`src/rtl/step_pkg.sv`:
```
// Shared definitions for the step phase sequencer: index width, mode encodings
// and the eight-entry half-step coil table.
package step_pkg;

  localparam int IDX_W = 3;

  typedef logic [IDX_W-1:0] idx_t;

  typedef enum logic {
    STEP_HALF = 1'b0,
    STEP_FULL = 1'b1
  } step_mode_e;

  typedef enum logic {
    DIR_REV = 1'b0,
    DIR_FWD = 1'b1
  } step_dir_e;

  // Coil pattern {A, B, A_n, B_n}; odd indices are the two-phase-on entries.
  function automatic logic [3:0] phase_coils(input idx_t idx);
    logic [3:0] pat;
    case (idx)
      3'd0:    pat = 4'b1000;
      3'd1:    pat = 4'b1100;
      3'd2:    pat = 4'b0100;
      3'd3:    pat = 4'b0110;
      3'd4:    pat = 4'b0010;
      3'd5:    pat = 4'b0011;
      3'd6:    pat = 4'b0001;
      3'd7:    pat = 4'b1001;
      default: pat = 4'b0000;
    endcase
    return pat;
  endfunction

endpackage

```
`src/rtl/step_tick_gen.sv`:
```
// Step-rate prescaler: one tick every DIV cycles of continuous en, with the
// first tick DIV cycles after en is first sampled high.
module step_tick_gen #(
  parameter logic [15:0] DIV = 16'd1000
) (
  input  logic clk,
  input  logic rst,
  input  logic en,
  output logic tick
);

  logic [15:0] cnt_q, cnt_d;
  logic        en_q;

  // en_q gates the rising-edge cycle so the count restarts from zero there.
  assign tick = en && en_q && (cnt_q == (DIV - 16'd1));

  // Next prescaler count.
  always_comb begin
    cnt_d = cnt_q;
    if (!en || !en_q) begin
      cnt_d = 16'd0;
    end else if (tick) begin
      cnt_d = 16'd0;
    end else begin
      cnt_d = cnt_q + 16'd1;
    end
  end

  // Prescaler and enable-history registers.
  always_ff @(posedge clk) begin
    if (!rst) begin
      cnt_q <= 16'd0;
      en_q  <= 1'b0;
    end else begin
      cnt_q <= cnt_d;
      en_q  <= en;
    end
  end

endmodule

```
`src/rtl/step_phase_seq.sv`:
```
// Stepper phase sequencer: walks the half/full-step coil table on each tick.
// Build option STEP_HOLD_EN keeps the last pattern energized while idle.
module step_phase_seq
  import step_pkg::*;
#(
  parameter logic [15:0] DIV = 16'd1000
) (
  input  logic       clk,
  input  logic       rst,
  input  logic       step,
  input  logic       dir,
  input  logic       run,
  output logic [3:0] coils,
  output logic       busy,
  output logic [7:0] step_cnt
);

  idx_t       idx_q, idx_d;
  idx_t       mag_s;
  logic [3:0] coils_q, coils_d;
  logic [7:0] cnt_q, cnt_d;
  logic       run_q;
  logic       tick_s;
  logic       rise_s;
  logic       adv_s;

  step_tick_gen #(.DIV(DIV)) u_tick (
    .clk  (clk),
    .rst  (rst),
    .en   (run),
    .tick (tick_s)
  );

  assign rise_s = run && !run_q;
  // A tick while run is low never moves the rotor.
  assign adv_s  = run && tick_s;

  // Phase index advance: full step from an even index first lands on odd.
  always_comb begin
    idx_d = idx_q;
    mag_s = 3'd1;
    if (adv_s) begin
      if ((step == STEP_FULL) && idx_q[0]) begin
        mag_s = 3'd2;
      end else begin
        mag_s = 3'd1;
      end
      if (dir == DIR_FWD) begin
        idx_d = idx_q + mag_s;
      end else begin
        idx_d = idx_q - mag_s;
      end
    end else begin
      idx_d = idx_q;
    end
  end

  // Coil pattern and saturating step counter.
  always_comb begin
    coils_d = coils_q;
    cnt_d   = cnt_q;
    if (run) begin
      coils_d = phase_coils(idx_d);
    end else begin
`ifdef STEP_HOLD_EN
      coils_d = coils_q;
`else
      coils_d = 4'b0000;
`endif
    end
    if (rise_s) begin
      cnt_d = 8'd0;
    end else if (adv_s && (cnt_q != 8'hFF)) begin
      cnt_d = cnt_q + 8'd1;
    end else begin
      cnt_d = cnt_q;
    end
  end

  // State and output registers.
  always_ff @(posedge clk) begin
    if (!rst) begin
      idx_q   <= 3'd0;
      coils_q <= 4'b0000;
      cnt_q   <= 8'd0;
      run_q   <= 1'b0;
    end else begin
      idx_q   <= idx_d;
      coils_q <= coils_d;
      cnt_q   <= cnt_d;
      run_q   <= run;
    end
  end

  assign coils    = coils_q;
  assign busy     = run_q;
  assign step_cnt = cnt_q;

endmodule

```
`config.mk`:
```
export PLATFORM = asap7
export DESIGN_NAME = step_phase_seq
export DESIGN_NICKNAME = d
export VERILOG_FILES = /design/src/rtl/step_pkg.sv /design/src/rtl/step_tick_gen.sv /design/src/rtl/step_phase_seq.sv
export SDC_FILE = /design/constraint.sdc
export NUM_CORES = 1
export LEC_CHECK = 0
export BUFFER_PORTS_ARGS = -buffer_cell BUFx4_ASAP7_75t_R
export CAP_MARGIN = 20
export CELL_PAD_IN_SITES_DETAIL_PLACEMENT = 0
export CELL_PAD_IN_SITES_GLOBAL_PLACEMENT = 1
export CORE_AREA = 1.2 1.2 8.1 8.3
export CORNER = BC
export DETAILED_ROUTE_END_ITERATION = 10
export DIE_AREA = 0 0 9.3 9.5
export PLACE_DENSITY = 0.86
export REMOVE_ABC_BUFFERS = 1
export SLEW_MARGIN = 20
export SYNTH_ARGS = -nofsm -noshare
export SYNTH_HDL_FRONTEND = slang
export SYNTH_HIERARCHICAL = 1
export SYNTH_MINIMUM_KEEP_SIZE = 0
export SYNTH_SLANG_ARGS = --single-unit
```
`constraint.sdc`:
```
# times in ps, capacitances in fF
create_clock -name clk -period 420 [get_ports clk]
set_input_delay 84 -clock clk [delete_from_list [all_inputs] [get_ports clk]]
set_output_delay 84 -clock clk [all_outputs]
set_load 0.5 [all_outputs]
```
Word level (Yosys, flattened, before mapping). Memory sizes are Yosys's and may differ from the RTL's. A register that Yosys moved wholly into a read port is not among the register bits. Cells that the tools add are included.

Bits in registers: 28. ROM bits: 32. Logic and storage cells: 29. Memories kept: 1.

Add/sub/neg operators: 4. Eq/ne operators: 2. Mux-type cells: 4. Bitwise gates (word level): 1. Reductions and logical operators: 13.

Memory list: (name not given) (words 8, width 4, rd ports 1, clocked after Yosys merged registers in 1, wr ports 0, RTL line step_pkg.sv:22) `case (idx)`.

Operator list (number): 16-bit by 1-bit adder with 16-bit output, second input constant (1); 16-bit by 10-bit equality test with 1-bit output, second input constant (1); 3-bit two-way mux (3); 8-bit by 1-bit adder with 8-bit output, second input constant (1); 8-bit != test, second input constant (1); 1-bit logical AND (6); 3-bit adder (1); 1-bit logical NOT (3); 3-bit OR reduction (1); 3-bit subtractor (1); 2-bit two-way mux (1); 2-bit AND reduction (1); 2-bit OR reduction (1); 1-bit logical OR (1); 1-bit NOT (1).

Longest topological paths before layout. Gate-level depths: netlist of the first run.

Word-level depth: 7. Gate-level depth with buffers: 8.

Cells and area by module. The synthesis of the first run kept the hierarchy.

Modules (own cells, without submodules): step_phase_seq (times used 1, cells each 93, area each 11.883 µm², sequential area each 4.666 µm²); step_tick_gen (times used 1, cells each 76, area each 10.833 µm², sequential area each 4.957 µm²).

Worst setup path before layout of the first run. Ideal clock, no wire load.

Kind: input port to flip-flop. From: input run. To: register coils_q[3], in the netlist coils[3]. Arrival time: 250.3 ps. Data required time: 405.0 ps. Slack: 154.6 ps. Stages: 7. Buffers on the path: 0. Path through: AND4x1 AND5x1 AND2x2 NAND2x1 OAI21x1 AND5x1 OA21x2.

Cells in the longest elaborated chain, start to end: 4. Elaborated cells between the ends (all ways): 6. Those cells by class: 1 x mux; 5 x reduce/logical.

Ends and longest elaborated chain: start: declaration (RTL line step_phase_seq.sv:12) `input logic run,`; 1-bit logical AND (2 in a row) (RTL line step_tick_gen.sv:16) `assign tick = en && en_q && (cnt_q == (DIV - 16'd1));`; named net tick_s (RTL line step_phase_seq.sv:23) `logic tick_s;`; 1-bit logical AND (RTL line step_phase_seq.sv:36) `assign adv_s = run && tick_s;`; 3-bit two-way mux (RTL line step_phase_seq.sv:42) `if (adv_s) begin`; end: declaration (RTL line step_phase_seq.sv:20) `logic [3:0] coils_q, coils_d;`.

The timed path passes the listed nets, and every way through them passes these cells. A chain may end at the register's enable or synchronous reset.

Worst setup path after layout of the first run. Same ends and word-level chain as after synthesis.

==> results of run 1 <==
==> kinds of logic (layout without fill, tap and decap cells) <==
kind of cell,Yosys count,in the layout,share of synthesized area
buffers and inverters,25,43,0.0674
AO/OA/AOI/OAI,23,23,0.112
flip-flops,33,33,0.424
XOR/XNOR,6,6,0.0436
adder cells (fa/ha/maj),1,1,0.00899
AND/OR/NAND/NOR,81,81,0.345
==> registers in the layout (all words and copies together) (netlist names) <==
signal	flops
u_tick/cnt_q	16
step_cnt	8
coils	4
idx_q	3
busy	1
u_tick/en_q	1
==> layout make-up <==
cell class              instances  share of cell area
flip-flops and latches         33               0.370
well taps                      50              0.0561
multi-input cells             111               0.445
repair buffers                 17              0.0667
inverters                      18              0.0303
clock buffers                   8              0.0320
==> per-layer routing <==
layer | up-vias | part of all wire | GRT usage
M1 | 602 | - | -
M2 | 758 | 0.43 | 0.0993
M3 | 52 | 0.49 | 0.0982
M4 | 14 | 0.049 | 0.0196
M5 | 0 | 0.034 | 0.0175
M6 | 0 | 0 | 0
M7 | - | 0 | 0
==> synth_stat cells (all sizes together), types with 4 or more instances <==
cell type,number
AND2,13
AND3,17
AND4,5
AOI21,5
BUF,7
DFFHQN,33
INV,18
NAND2,13
OA21,4
OAI21,8
OR2,8
OR3,10
OR4,4
OR5,4
XOR2,4
==> path summary, 6_finish.rpt <==
path | startpoint | cells after the start | slack, ps | end
min | step_cnt[7]$_SDFFE_PP0P_ | 1 | 44 | step_cnt[7]$_SDFFE_PP0P_
max | run | 8 | 170 | coils[3]$_SDFF_PN0_
max reg2reg | u_tick/cnt_q[5]$_SDFF_PP0_ | 7 | 183 | coils[3]$_SDFF_PN0_
min reg2reg | step_cnt[7]$_SDFFE_PP0P_ | 1 | 44 | step_cnt[7]$_SDFFE_PP0P_
==> where the power goes <==
part	switching (W)	internal, W
Combinational	0.00000389	0.00000370
Clock	0.0000408	0.0000434
Sequential	0.000000388	0.000118
Total	0.0000451	0.000165
==> stage by stage <==
step | util | cells
2_1_floorplan | - | 162
3_3_place_gp | 0.544 | 229
3_5_place_dp | 0.544 | 229
4_1_cts | 0.562 | 237
5_1_grt | 0.562 | 237
6_report | 0.562 | 237
==> worst max-delay path, delay by kind of cell <==
kind                   cells  cell delay, ps
AOI/OAI and AO/OA          2              45
buffers and inverters      1              19
and+or+nand+nor            5             130
==> impl_metrics.yaml, run 1 <==
route:
  wire_per_inst_um: 1.38
  wl_m4_um: 16
  detail-route-antenna-nets: 0
  num_vias: 1426
  route.m3.wl_um: 159
  avgViaCountPerCell: 6.02
  drt-initial-drc-count: 22
  finalWirelength_um: 327
  wl_m2_um: 139
  route.detailed.drc: 0
  drtPass1Iterations: 2
clock_tree:
  post_cts_resized: 0
  cts_buffers: 5
  clock-sinks: 33
  htree_num_levels: 2
  cts.path.max_buffers: 2
  postCtsHoldBufs: 0
  cts_tree: "done"
  clock-root-buffer: "BUFx2"
  clock_latency_ps: 39
  cts_setup_buffers: 0
  path_clk_slew_ps: 21
synth:
  ys_ff_latch: 33
  synthTopCellsByArea: "DFFHQNx1, AND3x1, NAND2x1, AND2x2, OAI21x1"
  ys_warn_count: 33
  synth-seq-area-share: 0.424
  syn_avg_cell_area_sq_um: 0.134
  yosys.area.top_type: "DFFHQNx1"
  syn_inst: 169
  synth_area_sq_um: 22.7
  yosys.area.top_type_share: 0.424
  ys.flop_type: "DFFHQNx1"
  async_reset_ff_frac: 0
  synth.distinct_cells: 28
die:
  rows: 25
  start_util: 0.491
  fp.dieW_um: 9.30
  die_area_sq_um: 88.4
  fp.dieH_um: 9.50
  ios: 18
  core_area_sq_um: 46.3
final_layout:
  nFillCells: 258
  seqCellArea_sq_um: 9.62
  diodes: 0
  drive_gt1_frac: 0.342
  area_delta_synth_final_pct: 14.4
  multi_input_area_sq_um: 11.6
  mostFrequentLayoutCells: "DFFHQNx1, INVx1, BUFx4"
  nets: 192
  final_common_cell: "DFFHQNx1"
  fin_area_sq_um: 26.0
worst_setup_path:
  end_kind: "flop"
  max_stage_delay_ps: 33
  path_common_cell: "AND5x1"
  path_cells: "BUFx4 > AND4x1 > AND5x1 > AND2x2 > NAND2x1 > OAI21x1 > AND5x1 > OA21x2"
  critPathArrivalTime_ps: 280
  cp_max_fo: 8
  worstPathRequired_ps: 450
  start_kind: "input pin"
  slowest_stage: "AND5x1"
  worst-setup-path-type: "input pin to flop"
timing:
  hold_viol: 0
  fin_tns_setup_ps: 0
  maxSlewHeadroom: 0.739
  setup_viol: 0
  fin_crit_ps: 250
  worst_slew_pin_slew_ps: 83.7
  period_share: 0.595
  rsz0062_at_grt: "no"
  final_max_slew_viol_count: 0
  max_freq_mhz: 4000
  setup_ws_ps: 170
  finClkSkew_ps: 4.44
  hold_ws_ps: 43.8
pwr:
  p_leak_nw: 16.3
  power_density_mw_per_mm2: 8090
  ir_drop_mv: 1.61
  finalPower_w: 0.000210
grt:
  grtUsageTotal: 0.0484
  grt_overflow_total: 0
  grt_max_degree: 17
  grt_pass1_vias: 1370
  grt_pass1_wl_um: 563
flow_run:
  maxCapViolations: 0
outcome:
  status: "finished clean"
placed_design:
  dpl_cell_area_sq_um: 25.2
  hpwlAfterDp_um: 249
  dp_slack_ps: 125
  io_buffers: 17
  place_congestion: 0.510
worst_hold_path:
  hp-class: "flop to flop"
Power figures use the tool's default switching activity.
==> inputs of run 2 (changes only) <==
ABC_AREA = 1   (was unset)
CORE_AREA = 1.2 1.2 9 9.2   (was 1.2 1.2 8.1 8.3)
DIE_AREA = 0 0 10.2 10.4   (was 0 0 9.3 9.5)
PLACE_DENSITY = 0.83   (was 0.86)
clock period = 250 ps   (was 420 ps; I/O delays follow)
==> run 2 against run 1 <==
Net effect: area after synthesis rose by 25%; non-clock buffer count rose by 5; first-iteration DRC count fell by 55%; critical path type is now flop to flop; highest routed layer unchanged.
==> impl_metrics.yaml, run 2 <==
outcome:
  status: "finished clean"
worst_setup_path:
  end_kind: "flop"
  cp_max_fo: 8
  critPathArrivalTime_ps: 254
  start_kind: "flop"
  worstPathRequired_ps: 277
  worst-setup-path-type: "flop to flop"
final_layout:
  largest-register: "u_tick/cnt_q"
  largest_reg_flops: 16
  area_delta_synth_final_pct: 13.7
  final_cells: 302
  nets: 249
  mostFrequentLayoutCells: "NAND2x1, NOR2x1, DFFHQNx1"
  final_common_cell: "NAND2x1"
  diodes: 0
  drive_gt1_frac: 0.340
grt:
  grt_overflow_total: 0
  grt_max_degree: 17
  grt_pass1_vias: 1505
  grt_pass1_wl_um: 597
  grtUsageTotal: 0.0435
route:
  wire_per_inst_um: 1.14
  num_vias: 1553
  drtPass1Iterations: 2
  top_layer: "M5"
  detail-route-antenna-nets: 0
  wl_m4_um: 22
  avgViaCountPerCell: 5.14
  drt-initial-drc-count: 10
  route.m3.wl_um: 164
  route.detailed.drc: 0
  finalWirelength_um: 344
  wl_m2_um: 145
synth:
  async_reset_ff_frac: 0
  synth_area_sq_um: 28.4
  ys_warn_count: 33
  ys.flop_type: "DFFHQNx1"
  synthTopCellsByArea: "DFFHQNx1, NAND2x1, NOR2x1, NOR2x2, XOR2x2"
  synth.distinct_cells: 25
  syn_inst: 217
  yosys.area.top_type: "DFFHQNx1"
  synth-seq-area-share: 0.339
  synth_common_cells: "NAND2x1, NOR2x1, DFFHQNx1, INVx1, NOR2x2"
  syn_avg_cell_area_sq_um: 0.131
  yosysMostFrequentCell: "NAND2x1"
  ys_ff_latch: 33
  yosys.area.top_type_share: 0.339
timing:
  period_share: 0.908
  hold_viol: 0
  fin_crit_ps: 227
  fin_tns_setup_ps: 0
  max_freq_mhz: 4410
  worst_slew_pin_slew_ps: 76.1
  rsz0062_at_grt: "no"
  final_max_slew_viol_count: 0
  setup_viol: 0
  maxSlewHeadroom: 0.762
  finClkSkew_ps: 2.72
clock_tree:
  cts_buffers: 5
  htree_num_levels: 2
  postCtsHoldBufs: 0
  clock-root-buffer: "BUFx2"
  path_clk_slew_ps: 22
  cts_tree: "done"
  clock-sinks: 33
  post_cts_resized: 0
  cts.path.max_buffers: 2
  clock_latency_ps: 37
  cts_setup_buffers: 0
die:
  die_area_sq_um: 106
  fp.dieW_um: 10.2
  fp.dieH_um: 10.4
  rows: 29
  start_util: 0.469
  core_area_sq_um: 60.5
  ios: 18
worst_hold_path:
  hp-class: "input pin to flop"
pwr:
  ir_drop_mv: 2.05
  power_density_mw_per_mm2: 9940
  p_leak_nw: 19.1
placed_design:
  io_buffers: 17
  dp.cells: 294
  place_congestion: 0.559
  hpwlAfterDp_um: 282
flow_run:
  maxCapViolations: 0
-- run 2: changes by cell type after synthesis, sizes merged, moves of 4 or more --
cell	delta
AND4	-5
NOR2	+47
OR5	-4
AND3	-16
INV	+17
XOR2	+9
BUF	-4
OR2	-7
OR3	-10
NAND2	+23
OR4	-4
-- run 2: final timing paths --
path / from / to / slack, ps / cells after the start
worst max-delay path: u_tick/cnt_q[0]$_SDFF_PP0_ / coils[1]$_SDFF_PN0_ / 23 / 12
worst min-delay path: rst / u_tick/en_q$_SDFF_PN0_ / 32 / 2
worst max register to register: u_tick/cnt_q[0]$_SDFF_PP0_ / coils[1]$_SDFF_PN0_ / 23 / 12
worst min register to register: step_cnt[7]$_SDFFE_PP0P_ / step_cnt[7]$_SDFFE_PP0P_ / 44 / 1
-- run 2: area by class of cell --
type / instances / area (sq um)
clock buffers: 8 / 0.583
fillers: 347 / 28.2
inverters: 35 / 1.71
multi-input cells: 146 / 16.5
flip-flops and latches: 33 / 9.62
well taps: 58 / 1.69
repair buffers: 22 / 2.17
-- run 2: routing by layer --
metal,up-vias,global-route usage
M7,-,0
M1,693,-
M4,16,0.0195
M3,37,0.0796
M6,0,0
M5,0,0.0175
M2,807,0.0973
-- run 2: power by group --
| group | switching (W) | internal [W] | leakage [nW] |
|---|---|---|---|
| Clock | 0.0000644 | 0.0000421 | 0.348 |
| Sequential | 0.000000613 | 0.000198 | 5.43 |
| Combinational | 0.00000878 | 0.00000617 | 13.4 |
| Total | 0.0000738 | 0.000247 | 19.1 |
-- run 2: per-stage QoR --
| step | utilization | cell area (sq um) | total power [W] | hold WS, ps | worst slack [ps] |
|---|---|---|---|---|---|
| finish | 0.533 | 32.3 | 0.000320 | 32.1 | 23.0 |
| global placement | 0.524 | 31.7 | 0.000222 | 43.4 | 20.1 |
| CTS | 0.533 | 32.3 | 0.000324 | 31.2 | 22.4 |
| detailed placement | 0.524 | 31.7 | 0.000222 | 43.6 | 18.2 |
| global route | 0.533 | 32.3 | 0.000330 | 29.8 | 13.8 |
| floorplan | - | 27.8 | 0.000216 | 42.2 | 30.6 |
-- run 2: worst max-delay path, cell delays in order, from the launching register on --
cell	delay [ps]
DFFHQNx1	50
NOR2x2	16
NAND2x1	17
INVx1	9
NAND2x1	13
NOR2x1	13
AND2x4	20
OAI21x1	7
AO21x1	13
XOR2x2	27
INVx2	12
NAND2x1	8
AOI21x1	9
-- run 2: logic make-up (layout without fill, tap and decap cells) --
logic type	count (synthesis)	in the layout	synth area share
buf+inv	38	65	0.0797
xor+xnor	18	18	0.102
fa+ha+maj	1	1	0.00720
flops	33	33	0.339
simple gates	105	105	0.384
compound gates	22	22	0.0879
==> inputs of run 3 (changes only) <==
RECOVER_POWER = 50   (was unset)
==> run 3 against run 2 <==
Net effect: first-iteration DRC count unchanged; critical path depth stayed put; die area is the same; flip-flop and latch count did not move; fmax is 2.3% lower; routed wire length stayed put; non-clock buffer count unchanged; largest cell class unchanged.
==> impl_metrics.yaml, run 3 (synthesis gave the netlist of run 2 again) <==
outcome:
  status: "finished clean"
clock_tree:
  cts_setup_buffers: 0
  post_cts_resized: 0
  clock-sinks: 33
  htree_num_levels: 2
  clock_latency_ps: 37
  cts.path.max_buffers: 2
  postCtsHoldBufs: 0
  path_clk_slew_ps: 22
  cts_tree: "done"
  cts_buffers: 5
  clock-root-buffer: "BUFx2"
final_layout:
  final_common_cell: "NAND2x1"
  final_cells: 302
  fin_area_sq_um: 32.1
  area_delta_synth_final_pct: 13.3
  largest-register: "u_tick/cnt_q"
  largest_reg_flops: 16
  mostFrequentLayoutCells: "NAND2x1, NOR2x1, INVx1, DFFHQNx1, BUFx4"
  nFillCells: 352
  diodes: 0
  nets: 249
  drive_gt1_frac: 0.324
  seqCellArea_sq_um: 9.62
  multi_input_area_sq_um: 16.4
pwr:
  clock_power_share: 0.333
  internal-power_w: 0.000247
  power_density_mw_per_mm2: 9970
  finalPower_w: 0.000320
  switching_share: 0.230
  power_frac_seq: 0.621
  ir_drop_mv: 2.05
  p_leak_nw: 18.9
  p_sw_w: 0.0000736
  combPwrFrac: 0.046
worst_setup_path:
  path_cells: "NOR2x2 > NAND2x1 > INVx1 > NAND2x1 > NOR2x1 > AND2x2 > OAI21x1 > AO21x1 > XOR2x2 > INVx2 > NAND2x1 > AOI21x1"
  reg2reg_slack_ps: 18
  cp_top_family: "simple AND/OR/NAND/NOR gates"
  max_stage_delay_ps: 50
  critPathBufInv: 2
  worstPathRequired_ps: 277
  r2r_cells: 12
  critPathArrivalTime_ps: 259
  r2r_start: "u_tick/cnt_q[0]$_SDFF_PP0_"
  slowest_stage: "DFFHQNx1"
  cp_max_fo: 8
  worst-setup-path-type: "flop to flop"
  start_kind: "flop"
  end_kind: "flop"
  r2r-end: "coils[1]$_SDFF_PN0_"
  path_common_cell: "NAND2x1"
timing:
  finClkSkew_ps: 2.73
  hold_ws_ps: 32.2
  worst_slew_pin_slew_ps: 114
  period_share: 0.929
  hold_viol: 0
  maxSlewHeadroom: 0.645
  fin_tns_setup_ps: 0
  fin_crit_ps: 232
  rsz0062_at_grt: "no"
  setup_viol: 0
  max_freq_mhz: 4300
  final_max_slew_viol_count: 0
die:
  ios: 18
  core_area_sq_um: 60.5
  start_util: 0.469
  rows: 29
  fp.dieW_um: 10.2
  die_area_sq_um: 106
  fp.dieH_um: 10.4
route:
  num_vias: 1553
  detail-route-antenna-nets: 0
  drt-initial-drc-count: 10
  drtPass1Iterations: 2
  wire_per_inst_um: 1.14
  finalWirelength_um: 344
  avgViaCountPerCell: 5.14
  route.detailed.drc: 0
placed_design:
  io_buffers: 17
  dpl_cell_area_sq_um: 31.7
  dp.cells: 294
  place_congestion: 0.559
  hpwlAfterDp_um: 282
worst_hold_path:
  hold_depth: 2
  min_from: "rst"
  hp-class: "input pin to flop"
  min_to: "u_tick/en_q$_SDFF_PN0_"
flow_run:
  maxCapViolations: 0
grt:
  grtUsageTotal: 0.0435
  grt_pass1_wl_um: 597
  grt_max_degree: 17
  grt_overflow_total: 0
  grt_pass1_vias: 1505
[run 3: power groups by stage]
stage / clock [W] / combinational, W / sequential [W]
detailed placement: 0 / 0.0000152 / 0.000207
global route: 0.000115 / 0.0000157 / 0.000199
global placement: 0 / 0.0000151 / 0.000207
finish: 0.000106 / 0.0000149 / 0.000199
CTS: 0.000110 / 0.0000152 / 0.000199
floorplan: 0 / 0.00000942 / 0.000207
[run 3: through the flow]
step,utilization,setup slack (ps)
final,0.531,17.7
after global routing,0.531,8.94
after CTS,0.533,22.4
after detailed placement,0.524,18.2
after global placement,0.524,20.1
after floorplan,-,30.6
[run 3: how the worst max path moves through the flow]
stage,from,end,slack [ps],cells after the start
after floorplan,u_tick/cnt_q[7]$_SDFF_PP0_,coils[3]$_SDFF_PN0_,31,12
after CTS,u_tick/cnt_q[8]$_SDFF_PP0_,coils[1]$_SDFF_PN0_,22,12
final,u_tick/cnt_q[0]$_SDFF_PP0_,coils[1]$_SDFF_PN0_,18,12
after detailed placement,run,coils[3]$_SDFF_PN0_,18,12
after global placement,run,coils[3]$_SDFF_PN0_,20,12
after global routing,u_tick/cnt_q[0]$_SDFF_PP0_,coils[1]$_SDFF_PN0_,9,12
[run 3: final cells by class]
type,instances,area share
multi-input cells,146,0.511
flip-flops and latches,33,0.300
repair buffers,22,0.0672
well taps,58,0.0527
inverters,35,0.0513
clock buffers,8,0.0182
[run 3: routing by layer]
layer / up-vias / global-route usage / routed length (um)
M6: 0 / 0 / 0
M1: 693 / - / -
M3: 40 / 0.0796 / 165
M5: 0 / 0.0175 / 11
M4: 16 / 0.0195 / 23
M7: - / 0 / 0
M2: 804 / 0.0973 / 143
